<file path="config.mk">
export PLATFORM = ihp-sg13g2
export DESIGN_NAME = decade_count_ctrl
export DESIGN_NICKNAME = d
export VERILOG_FILES = /design/src/rtl/decade_count_ctrl_pkg.sv /design/src/rtl/decade_count_ctrl_digit.sv /design/src/rtl/decade_count_ctrl.sv
export SDC_FILE = /design/constraint.sdc
export NUM_CORES = 1
export LEC_CHECK = 0
export BUFFER_PORTS_ARGS = -buffer_cell sg13g2_buf_2
export CORE_MARGIN = 20
export CORE_UTILIZATION = 25
export CTS_CLUSTER_SIZE = 6
export DETAILED_ROUTE_END_ITERATION = 8
export GPL_TIMING_DRIVEN = 0
export MAX_ROUTING_LAYER = Metal4
export PLACE_DENSITY = 0.53
export SYNTH_ARGS = -nofsm -noshare
export SYNTH_HDL_FRONTEND = slang
export SYNTH_HIERARCHICAL = 1
export SYNTH_SLANG_ARGS = --single-unit
</file>
<file path="constraint.sdc">
create_clock -name clk -period 1.3 [get_ports clk]
set_input_delay 0.195 -clock clk [delete_from_list [all_inputs] [get_ports clk]]
set_output_delay 0.195 -clock clk [all_outputs]
set_load 0.02 [all_outputs]
</file>
<file path="src/rtl/decade_count_ctrl_pkg.sv">
// Shared constants for the decade counter controller: state encodings and BCD limits.
package decade_count_ctrl_pkg;

    localparam int         BCD_W   = 4;
    localparam logic [3:0] BCD_MAX = 4'd9;

    localparam logic [1:0] ST_IDLE  = 2'd0;
    localparam logic [1:0] ST_RUN   = 2'd1;
    localparam logic [1:0] ST_PAUSE = 2'd2;
    localparam logic [1:0] ST_HOLD  = 2'd3;

    // Out-of-range preset nibbles load as 9 so a digit never holds a non-BCD code.
    function automatic logic [BCD_W-1:0] bcd_clamp(input logic [BCD_W-1:0] v);
        return (v > BCD_MAX) ? BCD_MAX : v;
    endfunction

endpackage

</file>
<file path="src/rtl/decade_count_ctrl_digit.sv">
// One synchronous mod-10 digit with clamped parallel load; tc flags the digit at 9.
module decade_digit
    import decade_count_ctrl_pkg::*;
(
    input  logic             clk,
    input  logic             clear,
    input  logic             en,
    input  logic             load,
    input  logic [BCD_W-1:0] load_val,
    output logic [BCD_W-1:0] q,
    output logic             tc
);

    always_ff @(posedge clk) begin
        if (!clear) begin
            q <= '0;
        end else if (load) begin
            q <= bcd_clamp(load_val);
        end else if (en) begin
            q <= (q == BCD_MAX) ? '0 : q + 1'b1;
        end
    end

    assign tc = (q == BCD_MAX);

endmodule

</file>
<file path="src/rtl/decade_count_ctrl.sv">
// Run/pause/preset controller for a cascade of decade digits forming a BCD event counter.
//   state    | meaning
//   ST_IDLE  | after reset, waiting for start or preset
//   ST_RUN   | ticks are counted
//   ST_PAUSE | count frozen, preset or start accepted
//   ST_HOLD  | terminal count reached with WRAP=0, only preset leaves
module decade_count_ctrl
    import decade_count_ctrl_pkg::*;
#(
    parameter int DIGITS = 2,
    parameter int WRAP   = 1
) (
    input  logic                    clk,
    input  logic                    clear,
    input  logic                    start,
    input  logic                    stop,
    input  logic                    tick,
    input  logic                    lap,
    input  logic                    preset_en,
    input  logic [BCD_W*DIGITS-1:0] preset_val,
    output logic [BCD_W*DIGITS-1:0] count,
    output logic [BCD_W*DIGITS-1:0] lap_val,
    output logic                    running,
    output logic                    done,
    output logic                    overflow
);

    localparam logic WRAP_EN = (WRAP != 0);

    logic [1:0]        state;
    logic [1:0]        state_nxt;
    logic [DIGITS-1:0] tc;
    logic [DIGITS-1:0] carry;
    logic              run_tick;
    logic              at_max;
    logic              cnt_en;
    logic              load;

    assign run_tick = (state == ST_RUN) && tick;
    assign at_max   = run_tick && (&tc);
    // Without wrap the all-9s tick is swallowed so the count parks at its maximum.
    assign cnt_en   = run_tick && !(at_max && !WRAP_EN);
    assign load     = preset_en && (state != ST_RUN);

    genvar g;
    generate
        for (g = 0; g < DIGITS; g++) begin : g_digit
            if (g == 0) begin : g_first
                assign carry[g] = cnt_en;
            end else begin : g_next
                assign carry[g] = carry[g-1] && tc[g-1];
            end

            decade_digit u_digit (
                .clk      (clk),
                .clear    (clear),
                .en       (carry[g]),
                .load     (load),
                .load_val (preset_val[g*BCD_W +: BCD_W]),
                .q        (count[g*BCD_W +: BCD_W]),
                .tc       (tc[g])
            );
        end
    endgenerate

    always_comb begin
        state_nxt = state;
        case (state)
            ST_IDLE, ST_PAUSE: begin
                if (preset_en) begin
                    state_nxt = ST_PAUSE;
                end else if (start && !stop) begin
                    state_nxt = ST_RUN;
                end
            end
            ST_RUN: begin
                if (stop) begin
                    state_nxt = ST_PAUSE;
                end else if (at_max && !WRAP_EN) begin
                    state_nxt = ST_HOLD;
                end
            end
            ST_HOLD: begin
                if (preset_en) begin
                    state_nxt = ST_PAUSE;
                end
            end
            default: state_nxt = ST_IDLE;
        endcase
    end

    always_ff @(posedge clk) begin
        if (!clear) begin
            state    <= ST_IDLE;
            lap_val  <= '0;
            overflow <= 1'b0;
        end else begin
            state    <= state_nxt;
            overflow <= at_max && WRAP_EN;
            if (lap) begin
                lap_val <= count;
            end
        end
    end

    assign running = (state == ST_RUN);
    assign done    = (state == ST_HOLD);

endmodule
</file>
==> results of run 1 <==
worst min-delay path: cells and delay by family:
family | cells | cell delay [ns]
AND/OR/NAND/NOR | 1 | 0.05
buffers and inverters | 1 | 0.06
AO/OA/AOI/OAI | 1 | 0.06
power by group through the flow:
stage	clock, mW	sequential (mW)	combinational, mW
after floorplan	0	0.868	0.0756
after detailed placement	0	0.860	0.147
after global placement	0	0.860	0.144
after global routing	0.319	0.855	0.163
final	0.282	0.851	0.146
after CTS	0.296	0.851	0.148
cells by family (layout without fill, tap and decap cells):
family,Yosys count,count (layout),synth area share [%]
AND/OR/NAND/NOR,62,62,29.50
AO/OA/AOI/OAI,29,29,14.08
flip-flops,19,19,48.81
buffers and inverters,5,50,1.522
XOR/XNOR,4,4,3.045
other,3,19,1.142
multiplexers,2,2,1.903
registers in the layout (all words and copies together) (netlist names):
name / cells
g_digit.u_digit/q: 8
lap_val: 8
state: 2
overflow: 1
cell usage in the layout (no fill, tap or decap):
cell type | Yosys | layout
sg13g2_dfrbpq_1 | 19 | 18
sg13g2_nand2_1 | 15 | 15
sg13g2_nand4_1 | 2 | 2
sg13g2_dfrbpq_2 | 0 | 1
sg13g2_nand2b_1 | 13 | 13
sg13g2_buf_2 | 0 | 33
sg13g2_xor2_1 | 4 | 4
sg13g2_nor2b_2 | 3 | 3
sg13g2_buf_1 | 1 | 7
sg13g2_nand3_1 | 7 | 7
sg13g2_inv_1 | 4 | 5
sg13g2_buf_4 | 0 | 5
sg13g2_a221oi_1 | 1 | 1
sg13g2_mux2_1 | 2 | 2
sg13g2_nor2_1 | 3 | 3
sg13g2_nand2b_2 | 2 | 2
sg13g2_and2_1 | 2 | 2
sg13g2_tiehi | 3 | 19
sg13g2_nor3_1 | 2 | 2
sg13g2_and3_1 | 2 | 2
sg13g2_o21ai_1 | 9 | 9
sg13g2_nor2b_1 | 11 | 11
sg13g2_a21oi_1 | 19 | 19
timing repair:
action / 4_1_cts / 5_1_grt
hold buffers: 0 / 0
hold endpoints to repair: 0 / 0
setup buffers: 0 / 0
resized for setup: 0 / 1
endpoints found under the setup margin: 0 / 1
routing by layer:
metal / GRT usage, % / share of wire, %
Metal3: 5.595 / 44
Metal4: 0 / 0.13
Metal2: 8.534 / 56
Metal5: - / 0
final cells by class:
type | instances | area [um^2] | area share (%)
plain buffers | 1 | 7.258 | 0.2967
clock buffers | 5 | 72.58 | 2.967
clock inverters | 1 | 5.443 | 0.2226
inverters | 4 | 21.77 | 0.8902
multi-input cells | 97 | 925.3 | 37.83
flip-flops and latches | 19 | 932.6 | 38.13
tie cells | 19 | 137.9 | 5.638
repair buffers | 39 | 342.9 | 14.02
Yosys cell counts:
library cell / count
sg13g2_a21oi_1: 19
sg13g2_dfrbpq_1: 19
sg13g2_nand2_1: 15
sg13g2_nand2b_1: 13
sg13g2_nor2b_1: 11
sg13g2_o21ai_1: 9
sg13g2_nand3_1: 7
sg13g2_inv_1: 4
sg13g2_xor2_1: 4
sg13g2_nor2_1: 3
sg13g2_nor2b_2: 3
sg13g2_tiehi: 3
sg13g2_and2_1: 2
sg13g2_and3_1: 2
sg13g2_mux2_1: 2
sg13g2_nand2b_2: 2
sg13g2_nand4_1: 2
sg13g2_nor3_1: 2
sg13g2_a221oi_1: 1
sg13g2_buf_1: 1
per-stage QoR:
| stage | worst slack (ns) | total power [mW] | util [%] |
|---|---|---|---|
| 3_5_place_dp | 0.07449 | 1.007 | 32.75 |
| 5_1_grt | 0.05257 | 1.336 | 33.85 |
| 2_1_floorplan | 0.1606 | 0.9434 | - |
| 3_3_place_gp | 0.006508 | 1.004 | 32.14 |
| 6_report | 0.1216 | 1.279 | 33.85 |
| 4_1_cts | 0.05376 | 1.294 | 33.83 |
worst min path at each step:
stage | end | cells past startpoint | slack, ns | from
global route | g_digit[1].u_digit/q[0] | 3 | 0.22 | preset_val[4]
global placement | lap_val[5] | 2 | 0.29 | lap_val[5]
floorplan | g_digit[0].u_digit/q[1] | 2 | 0.28 | clear
CTS | g_digit[0].u_digit/q[0] | 3 | 0.20 | preset_val[0]
detailed placement | lap_val[5] | 2 | 0.29 | lap_val[5]
finish | g_digit[0].u_digit/q[0] | 3 | 0.21 | preset_val[0]
==> impl_metrics.toml, run 1 <==
[critical_path]
cp_max_fo = 8
cp_data_arrival_time_ns = 1.25
crit-reg2reg-launch = "g_digit[0].u_digit/q[0]"
worstSetupEndpoint = "g_digit[1].u_digit/q[3]"
maximum_single_stage_delay_on_the_critical_path_ns = 0.24
critical_path.top_delay_family = "simple AND/OR/NAND/NOR gates"
timing.critical_path.from_type = "flip-flop"
timing.critical_path.from = "g_digit[0].u_digit/q[0]"
register_to_register_setup_slack_ns = 0.12
path_class = "reg2reg"
path_depth = 7
path_buf_inv = 0
worst_r2r_path_depth = 7
worstPathRequired_ns = 1.37
endpoint_kind = "flip-flop"
path_cells = "nor2b_1 -> nor2b_1 -> and3_1 -> nor2b_2 -> nand3_1 -> nand3_1 -> nand2_1"
r2r-end = "g_digit[1].u_digit/q[3]"
critical_path.slowest_cell = "sg13g2_dfrbpq_2"

[clock_tree]
h-tree-depth = 2
tritoncts = "done"
clk_pin_slew_ns = 0.04
cts_sinks = 19
clk_root_buffer_cell = "sg13g2_buf_4"
max-clock-path-buffers = 2
cts_inserted_buffers = 5
clock_latency_of_the_later_clocked_register_in_the_worst_skew_pair_ns = 0.19

[route]
detail-route-antenna-nets = 0
num_vias = 940
post-route-drc-count = 0
wire_per_inst_um = 20.63
detail_route.first_pass.iterations = 4
vias_per_cell = 5.081
initialDrtViolationCount = 37
total_routed_length_um = 3817
detailroute.wirelength.metal3_um = 1682
metal4_length_um = 5
metal2Wirelength_um = 2130

[timing]
tightest_slew_ns = 0.1801
slew-limit-headroom_pct = 92.82
setup_viol_count_final = 0
timing.final.crit_share_pct = 90.65
skew_ns = 0.004956
slew_violations = 0
final.min_clock_period_ns = 1.178
fanout_violations = 0
fin_tns_setup_ns = 0
finalHoldWorstSlack_ns = 0.2087
maxClockFrequency_mhz = 848.6
finalHoldViolations = 0
rsz0062_at_grt = "no"

[power_and_ir_drop]
switchingPower_uw = 238.8
sequentialPowerShare_pct = 66.5
power.internal_mw = 1.040
combinationalPowerShare_pct = 11.4
power.switching_fraction_pct = 18.67
clkPwrFrac_pct = 22.0
total_leakage_power_nw = 302.3
power-per-cell-area_mw_per_mm2 = 523.1
vdd_ir_max_mv = 2.501

[global_route]
grt_pass1_vias = 988
grt_antenna_before_repair = 0
grt_usage_pct = 4.795
grt_max_degree = 9
grt_remaining_overflow = 0
global_route_wire_length_before_repair_um = 5990

[yosys]
synth_cells = 124
ys_seq_area_share_pct = 48.81
netlist_area_mm2 = 0.001907
synthDistinctLibCells = 20
synth_area_leaders = "sg13g2_dfrbpq_1 49%, sg13g2_a21oi_1 9.0%, sg13g2_nand2b_1 6.2%, sg13g2_nand2_1 5.7%, sg13g2_nor2b_1 5.2%"
number_of_warning_messages_in_the_yosys_log = 5
avgSynthCellArea_um2 = 15.38
netlist.top_cell.by_area = "sg13g2_dfrbpq_1"
yosys_register_bits = 19
yosys.area.top_type_share_pct = 48.81

[run]
maximum_capacitance_violations = 0

[floorplan]
die_area_mm2 = 0.01621
coreArea_mm2 = 0.007225
row_count = 22
die_y_um = 127.3
initial_utilization_pct = 26.39
ioPinCount = 34
die_width_um = 127.3
tap_cells = 0

[placement]
globalplace.congestion = 0.5844
placed_cells_incl_taps = 179
dpl_cell_area_mm2 = 0.002366
dp.final_hpwl_um = 3016
port_buffers = 33

[layout]
design.final.nets = 201
num_antenna_cells = 0
syn_to_final_growth_pct = 28.26
filler_instances = 500
drive_gt1_share_pct = 23.78
fin_area_mm2 = 0.002446
layoutNonFillerInstCount = 185

[hold_path]
worstHoldPathType = "in2reg"

[run_status]
status = "finished, final reports clean"
Note: power is estimated with default switching activity, not from simulation.
==> inputs of run 2 (changes only) <==
--- a/config.mk
+++ b/config.mk
@@ -6,13 +6,15 @@
 export NUM_CORES = 1
 export LEC_CHECK = 0
 export BUFFER_PORTS_ARGS = -buffer_cell sg13g2_buf_2
+export CELL_PAD_IN_SITES_DETAIL_PLACEMENT = 1
+export CELL_PAD_IN_SITES_GLOBAL_PLACEMENT = 1
 export CORE_MARGIN = 20
 export CORE_UTILIZATION = 25
 export CTS_CLUSTER_SIZE = 6
 export DETAILED_ROUTE_END_ITERATION = 8
 export GPL_TIMING_DRIVEN = 0
 export MAX_ROUTING_LAYER = Metal4
-export PLACE_DENSITY = 0.53
+export PLACE_DENSITY = 0.63
 export SYNTH_ARGS = -nofsm -noshare
 export SYNTH_HDL_FRONTEND = slang
 export SYNTH_HIERARCHICAL = 1
==> run 2 against run 1 <==
Clock power about the same. Register-to-register slack improved by 0.03 ns. Core utilization did not move. Critical endpoint unchanged.
==> impl_metrics.toml, run 2 (same netlist as run 1, synthesis figures left out) <==
[critical_path]
maximum_single_stage_delay_on_the_critical_path_ns = 0.24
crit-reg2reg-launch = "g_digit[0].u_digit/q[0]"
timing.critical_path.from_type = "flip-flop"
path_class = "reg2reg"
cp_max_fo = 8
path_cells = "nor2b_1 -> nor2b_1 -> and3_2 -> nor2b_2 -> nand3_1 -> nand3_1 -> nand2_1"
register_to_register_setup_slack_ns = 0.15
worst_r2r_path_depth = 7
worstPathRequired_ns = 1.38
cp_data_arrival_time_ns = 1.23
endpoint_kind = "flip-flop"
r2r-end = "g_digit[1].u_digit/q[3]"
critical_path.slowest_cell = "sg13g2_dfrbpq_2"

[timing]
rsz0062_at_grt = "no"
setup_viol_count_final = 0
finalHoldWorstSlack_ns = 0.2068
timing.final.crit_share_pct = 88.34
slew-limit-headroom_pct = 92.42
skew_ns = 0.003517
tightest_slew_ns = 0.1901
fin_tns_setup_ns = 0
finalHoldViolations = 0
slew_violations = 0
final.min_clock_period_ns = 1.148
fanout_violations = 0
maxClockFrequency_mhz = 870.8

[hold_path]
worst_hold_path.endpoint = "g_digit[1].u_digit/q[0]"
hold_start = "preset_val[4]"
worstHoldPathType = "in2reg"
worst_hold_path_depth = 3

[layout]
regArea_um2 = 932.6
design.final.nets = 201
drive_gt1_share_pct = 24.32
syn_to_final_growth_pct = 28.26
layout_common_cells = "33 x sg13g2_buf_2, 19 x sg13g2_a21oi_1, 19 x sg13g2_tiehi, 18 x sg13g2_dfrbpq_1, 15 x sg13g2_nand2_1"
num_antenna_cells = 0
fin_area_mm2 = 0.002446
multiInputGateArea_um2 = 925.3
filler_instances = 549
top_regs = "g_digit.u_digit/q: 8 flops, lap_val: 8 flops, state: 2 flops"
layout.cells.most_common = "sg13g2_buf_2"
post-route-util_pct = 33.85

[floorplan]
tap_cells = 0
row_count = 22
coreArea_mm2 = 0.007225
ioPinCount = 34
initial_utilization_pct = 26.39
die_width_um = 127.3
die_area_mm2 = 0.01621
die_y_um = 127.3

[route]
num_vias = 982
detail_route.first_pass.iterations = 4
initialDrtViolationCount = 17
vias_per_cell = 5.308
total_routed_length_um = 4325
post-route-drc-count = 0
detail-route-antenna-nets = 0
wire_per_inst_um = 23.38

[global_route]
global_route_wire_length_before_repair_um = 6789
grt_max_degree = 9
grt_pass1_vias = 1092
grt_usage_pct = 5.380
grt_antenna_before_repair = 0
grt_remaining_overflow = 0

[clock_tree]
clock_latency_of_the_later_clocked_register_in_the_worst_skew_pair_ns = 0.19
max-clock-path-buffers = 2
hold_buffers = 0
cts_inserted_buffers = 5
tritoncts = "done"
cts_sinks = 19
clk_pin_slew_ns = 0.04
h-tree-depth = 2
clk_root_buffer_cell = "sg13g2_buf_4"

[power_and_ir_drop]
power-per-cell-area_mw_per_mm2 = 525.2
vdd_ir_max_mv = 3.299
total_leakage_power_nw = 289.3

[placement]
dpl_cell_area_mm2 = 0.002366
globalplace.congestion = 0.6113
port_buffers = 33
dp.final_hpwl_um = 3449

[run_status]
status = "finished, final reports clean"

[run]
maximum_capacitance_violations = 0
-- run 2: cell types whose count changed in the layout (fill, tap and decap cells not counted) --
cell,previous run,this run
sg13g2_and3_1,2,1
sg13g2_and3_2,0,1
-- run 2: cell type report --
class / instances / share of cell area, %
inverters: 4 / 0.8902
multi-input cells: 97 / 37.83
flip-flops and latches: 19 / 38.13
repair buffers: 39 / 14.02
clock inverters: 1 / 0.2226
tie cells: 19 / 5.638
clock buffers: 5 / 2.967
plain buffers: 1 / 0.2967
-- run 2: worst max path at each step --
stage / start / slack [ns] / depth (start not counted) / endpoint
after floorplan: g_digit[0].u_digit/q[0] / 0.16 / 7 / g_digit[1].u_digit/q[3]
after global placement: state[0] / 0.03 / 6 / g_digit[1].u_digit/q[1]
after detailed placement: g_digit[0].u_digit/q[0] / 0.07 / 7 / g_digit[1].u_digit/q[3]
after CTS: g_digit[0].u_digit/q[0] / 0.05 / 7 / g_digit[1].u_digit/q[3]
after global routing: g_digit[0].u_digit/q[0] / 0.02 / 7 / g_digit[1].u_digit/q[3]
final: g_digit[0].u_digit/q[0] / 0.15 / 7 / g_digit[1].u_digit/q[3]
-- run 2: what timing repair did --
| action | in CTS | in global routing |
|---|---|---|
| resized for setup | 0 | 2 |
| endpoints found under the setup margin | 0 | 2 |
| endpoints found under the hold margin | 0 | 0 |
| setup buffers | 0 | 0 |
-- run 2: stage by stage --
step | worst slack, ns | std cells | power, mW
after floorplan | 0.1606 | 140 | 0.9434
after global placement | 0.03123 | 173 | 1.003
after detailed placement | 0.07387 | 179 | 1.012
after CTS | 0.05428 | 185 | 1.302
after global routing | 0.01617 | 185 | 1.339
final | 0.1516 | 185 | 1.285
-- run 2: metal layers --
| layer | global-route usage (%) | up-vias | routed length (um) |
|---|---|---|---|
| Metal1 | - | 537 | - |
| Metal2 | 9.535 | 441 | 2356 |
| Metal3 | 6.309 | 4 | 1963 |
| Metal4 | 0 | 0 | 5 |
| Metal5 | - | - | 0 |
-- run 2: where the power goes --
group	internal (mW)	switching, mW
clock network	0.144	0.139
logic	0.0706	0.0790
registers	0.826	0.0261
total	1.04	0.244
-- run 2: worst max-delay path, delay by kind of cell, from the launching register on --
| family | cells | cell delay (ns) |
|---|---|---|
| AND/OR/NAND/NOR | 7 | 0.80 |
| flip-flops | 1 | 0.24 |
==> inputs of run 3 (changes only) <==
--- a/config.mk
+++ b/config.mk
@@ -10,10 +10,10 @@
 export CELL_PAD_IN_SITES_GLOBAL_PLACEMENT = 1
 export CORE_MARGIN = 20
 export CORE_UTILIZATION = 25
+export CTS_BUF_LIST = sg13g2_buf_8 sg13g2_buf_16
 export CTS_CLUSTER_SIZE = 6
 export DETAILED_ROUTE_END_ITERATION = 8
 export GPL_TIMING_DRIVEN = 0
-export MAX_ROUTING_LAYER = Metal4
 export PLACE_DENSITY = 0.63
 export SYNTH_ARGS = -nofsm -noshare
 export SYNTH_HDL_FRONTEND = slang
==> constraint.sdc (replaced) <==
create_clock -name clk -period 1.4 [get_ports clk]
set_input_delay 0.21 -clock clk [delete_from_list [all_inputs] [get_ports clk]]
set_output_delay 0.21 -clock clk [all_outputs]
set_load 0.02 [all_outputs]
==> run 3 against run 2 <==
Critical path depth unchanged. Critical endpoint unchanged. Register-to-register slack barely moved. Critical path type unchanged. Global-route usage decreased by 1.5 points. Power grew 4.6%. Sequential cell count unchanged. Design area up 1.8%. Clock skew down 0.0014 ns. Setup slack better by 0.0081 ns. Core utilization increased by 0.60 points. Largest cell class unchanged.
==> impl_metrics.toml, run 3 (same netlist as run 1, synthesis figures left out) <==
[power_and_ir_drop]
power-per-cell-area_mw_per_mm2 = 539.6
total_leakage_power_nw = 287.4
total_power_mw = 1.343
vdd_ir_max_mv = 3.075

[timing]
fanout_violations = 0
final.setup.worst_slack_ns = 0.1597
skew_ns = 0.002089
slew_violations = 0
final.min_clock_period_ns = 1.240
rsz0062_at_grt = "no"
slew-limit-headroom_pct = 92.41
fin_tns_setup_ns = 0
setup_viol_count_final = 0
timing.final.crit_share_pct = 88.59
tightest_slew_ns = 0.1904
maxClockFrequency_mhz = 806.3
finalHoldViolations = 0

[route]
wire_per_inst_um = 23.18
metal2Wirelength_um = 2314
detail_route.first_pass.iterations = 4
initialDrtViolationCount = 35
vias_per_cell = 5.254
post-route-drc-count = 0
metal4_length_um = 33
num_vias = 972
detailroute.wirelength.metal3_um = 1940
detail-route-antenna-nets = 0
total_routed_length_um = 4288

[clock_tree]
tritoncts = "done"
cts_repair_resize_count = 0
cts_sinks = 19
max-clock-path-buffers = 2
clk_pin_slew_ns = 0.03
cts_inserted_buffers = 5
hold_buffers = 0
h-tree-depth = 2
clk_root_buffer_cell = "sg13g2_buf_8"
clock_latency_of_the_later_clocked_register_in_the_worst_skew_pair_ns = 0.14
postCtsSetupRepairBufs = 0

[layout]
top_regs = "g_digit.u_digit/q: 8 flops, lap_val: 8 flops, state: 2 flops"
num_antenna_cells = 0
layout.cells.most_common = "sg13g2_buf_2"
drive_gt1_share_pct = 23.24
filler_instances = 548
design.final.nets = 201
multiInputGateArea_um2 = 925.3
syn_to_final_growth_pct = 30.54
regArea_um2 = 930.8
layout_common_cells = "33 x sg13g2_buf_2, 19 x sg13g2_a21oi_1, 19 x sg13g2_dfrbpq_1, 19 x sg13g2_tiehi, 15 x sg13g2_nand2_1"
fin_area_mm2 = 0.002489

[floorplan]
coreArea_mm2 = 0.007225
initial_utilization_pct = 26.39
die_area_mm2 = 0.01621
die_y_um = 127.3
row_count = 22
die_width_um = 127.3
tap_cells = 0
ioPinCount = 34

[global_route]
grt_usage_pct = 3.852
grt_pass1_vias = 1088
grt_max_degree = 9
grt_remaining_overflow = 0
global_route_wire_length_before_repair_um = 6775
grt_antenna_before_repair = 0

[critical_path]
cp_data_arrival_time_ns = 1.26
worstPathRequired_ns = 1.42
endpoint_kind = "flip-flop"
maximum_single_stage_delay_on_the_critical_path_ns = 0.27
path_buf_inv = 0
critical_path.top_delay_family = "simple AND/OR/NAND/NOR gates"
cp_max_fo = 8
timing.critical_path.from_type = "flip-flop"
path_cells = "nor2b_1 -> nor2b_1 -> and3_1 -> nor2b_2 -> nand3_1 -> nand3_1 -> nand2_1"
crit-reg2reg-launch = "g_digit[0].u_digit/q[0]"
timing.critical_path.from = "g_digit[0].u_digit/q[0]"
critical_path.slowest_cell = "sg13g2_dfrbpq_1"
path_class = "reg2reg"

[placement]
place_worst_setup_slack_ns = 0.1739
port_buffers = 33
globalplace.congestion = 0.4933
dp.final_hpwl_um = 3449
dpl_cell_area_mm2 = 0.002366

[hold_path]
hold_start = "preset_val[4]"
worstHoldPathType = "in2reg"

[run]
maximum_capacitance_violations = 0

[run_status]
status = "finished, final reports clean"
-- run 3: changes by cell type in the layout (fill, tap and decap cells not counted) --
cell / change
sg13g2_dfrbpq_2: -1
sg13g2_and3_1: +1
sg13g2_dfrbpq_1: +1
sg13g2_and3_2: -1
sg13g2_buf_4: -5
sg13g2_buf_8: +5
-- run 3: path summary, 6_finish.rpt --
| path | to | slack (ns) | cells after the start |
|---|---|---|---|
| setup reg to reg | g_digit[1].u_digit/q[3] | 0.16 | 7 |
| hold reg to reg | lap_val[0] | 0.31 | 2 |
| setup / recovery | g_digit[1].u_digit/q[3] | 0.16 | 7 |
| hold / removal | g_digit[1].u_digit/q[0] | 0.28 | 3 |
-- run 3: per-layer routing --
layer	vias up	share of wire [%]	global-route usage, %
Metal2	433	54	9.594
Metal5	-	0	0
Metal3	2	45	6.219
Metal4	0	0.77	0
Metal1	537	-	-
-- run 3: area by class of cell --
cell class | instances | area share, %
clock buffer | 5 | 4.738
tie | 19 | 5.539
buffer | 1 | 0.2915
clock inverter | 1 | 0.2187
multi-input combinational | 97 | 37.17
sequential | 19 | 37.39
inverter | 4 | 0.8746
timing repair buffer | 39 | 13.78
-- run 3: power by group --
part           switching, mW  internal (mW)
registers             0.0240          0.769
logic                 0.0735         0.0656
clock network          0.146          0.265
total                  0.244           1.10
-- run 3: per-stage QoR --
stage               hold slack [ns]  cells  util (%)
finish                       0.2750    185     34.46
detailed placement           0.2974    179     32.75
global route                 0.2895    185     34.46
CTS                          0.2745    185     34.46
global placement             0.2908    173     32.14
floorplan                    0.2917    140         -
-- run 3: worst min-delay path: cells and delay by family --
family	cells	cell delay [ns]
AND/OR/NAND/NOR	1	0.05
buffers and inverters	1	0.06
AO/OA/AOI/OAI	1	0.06
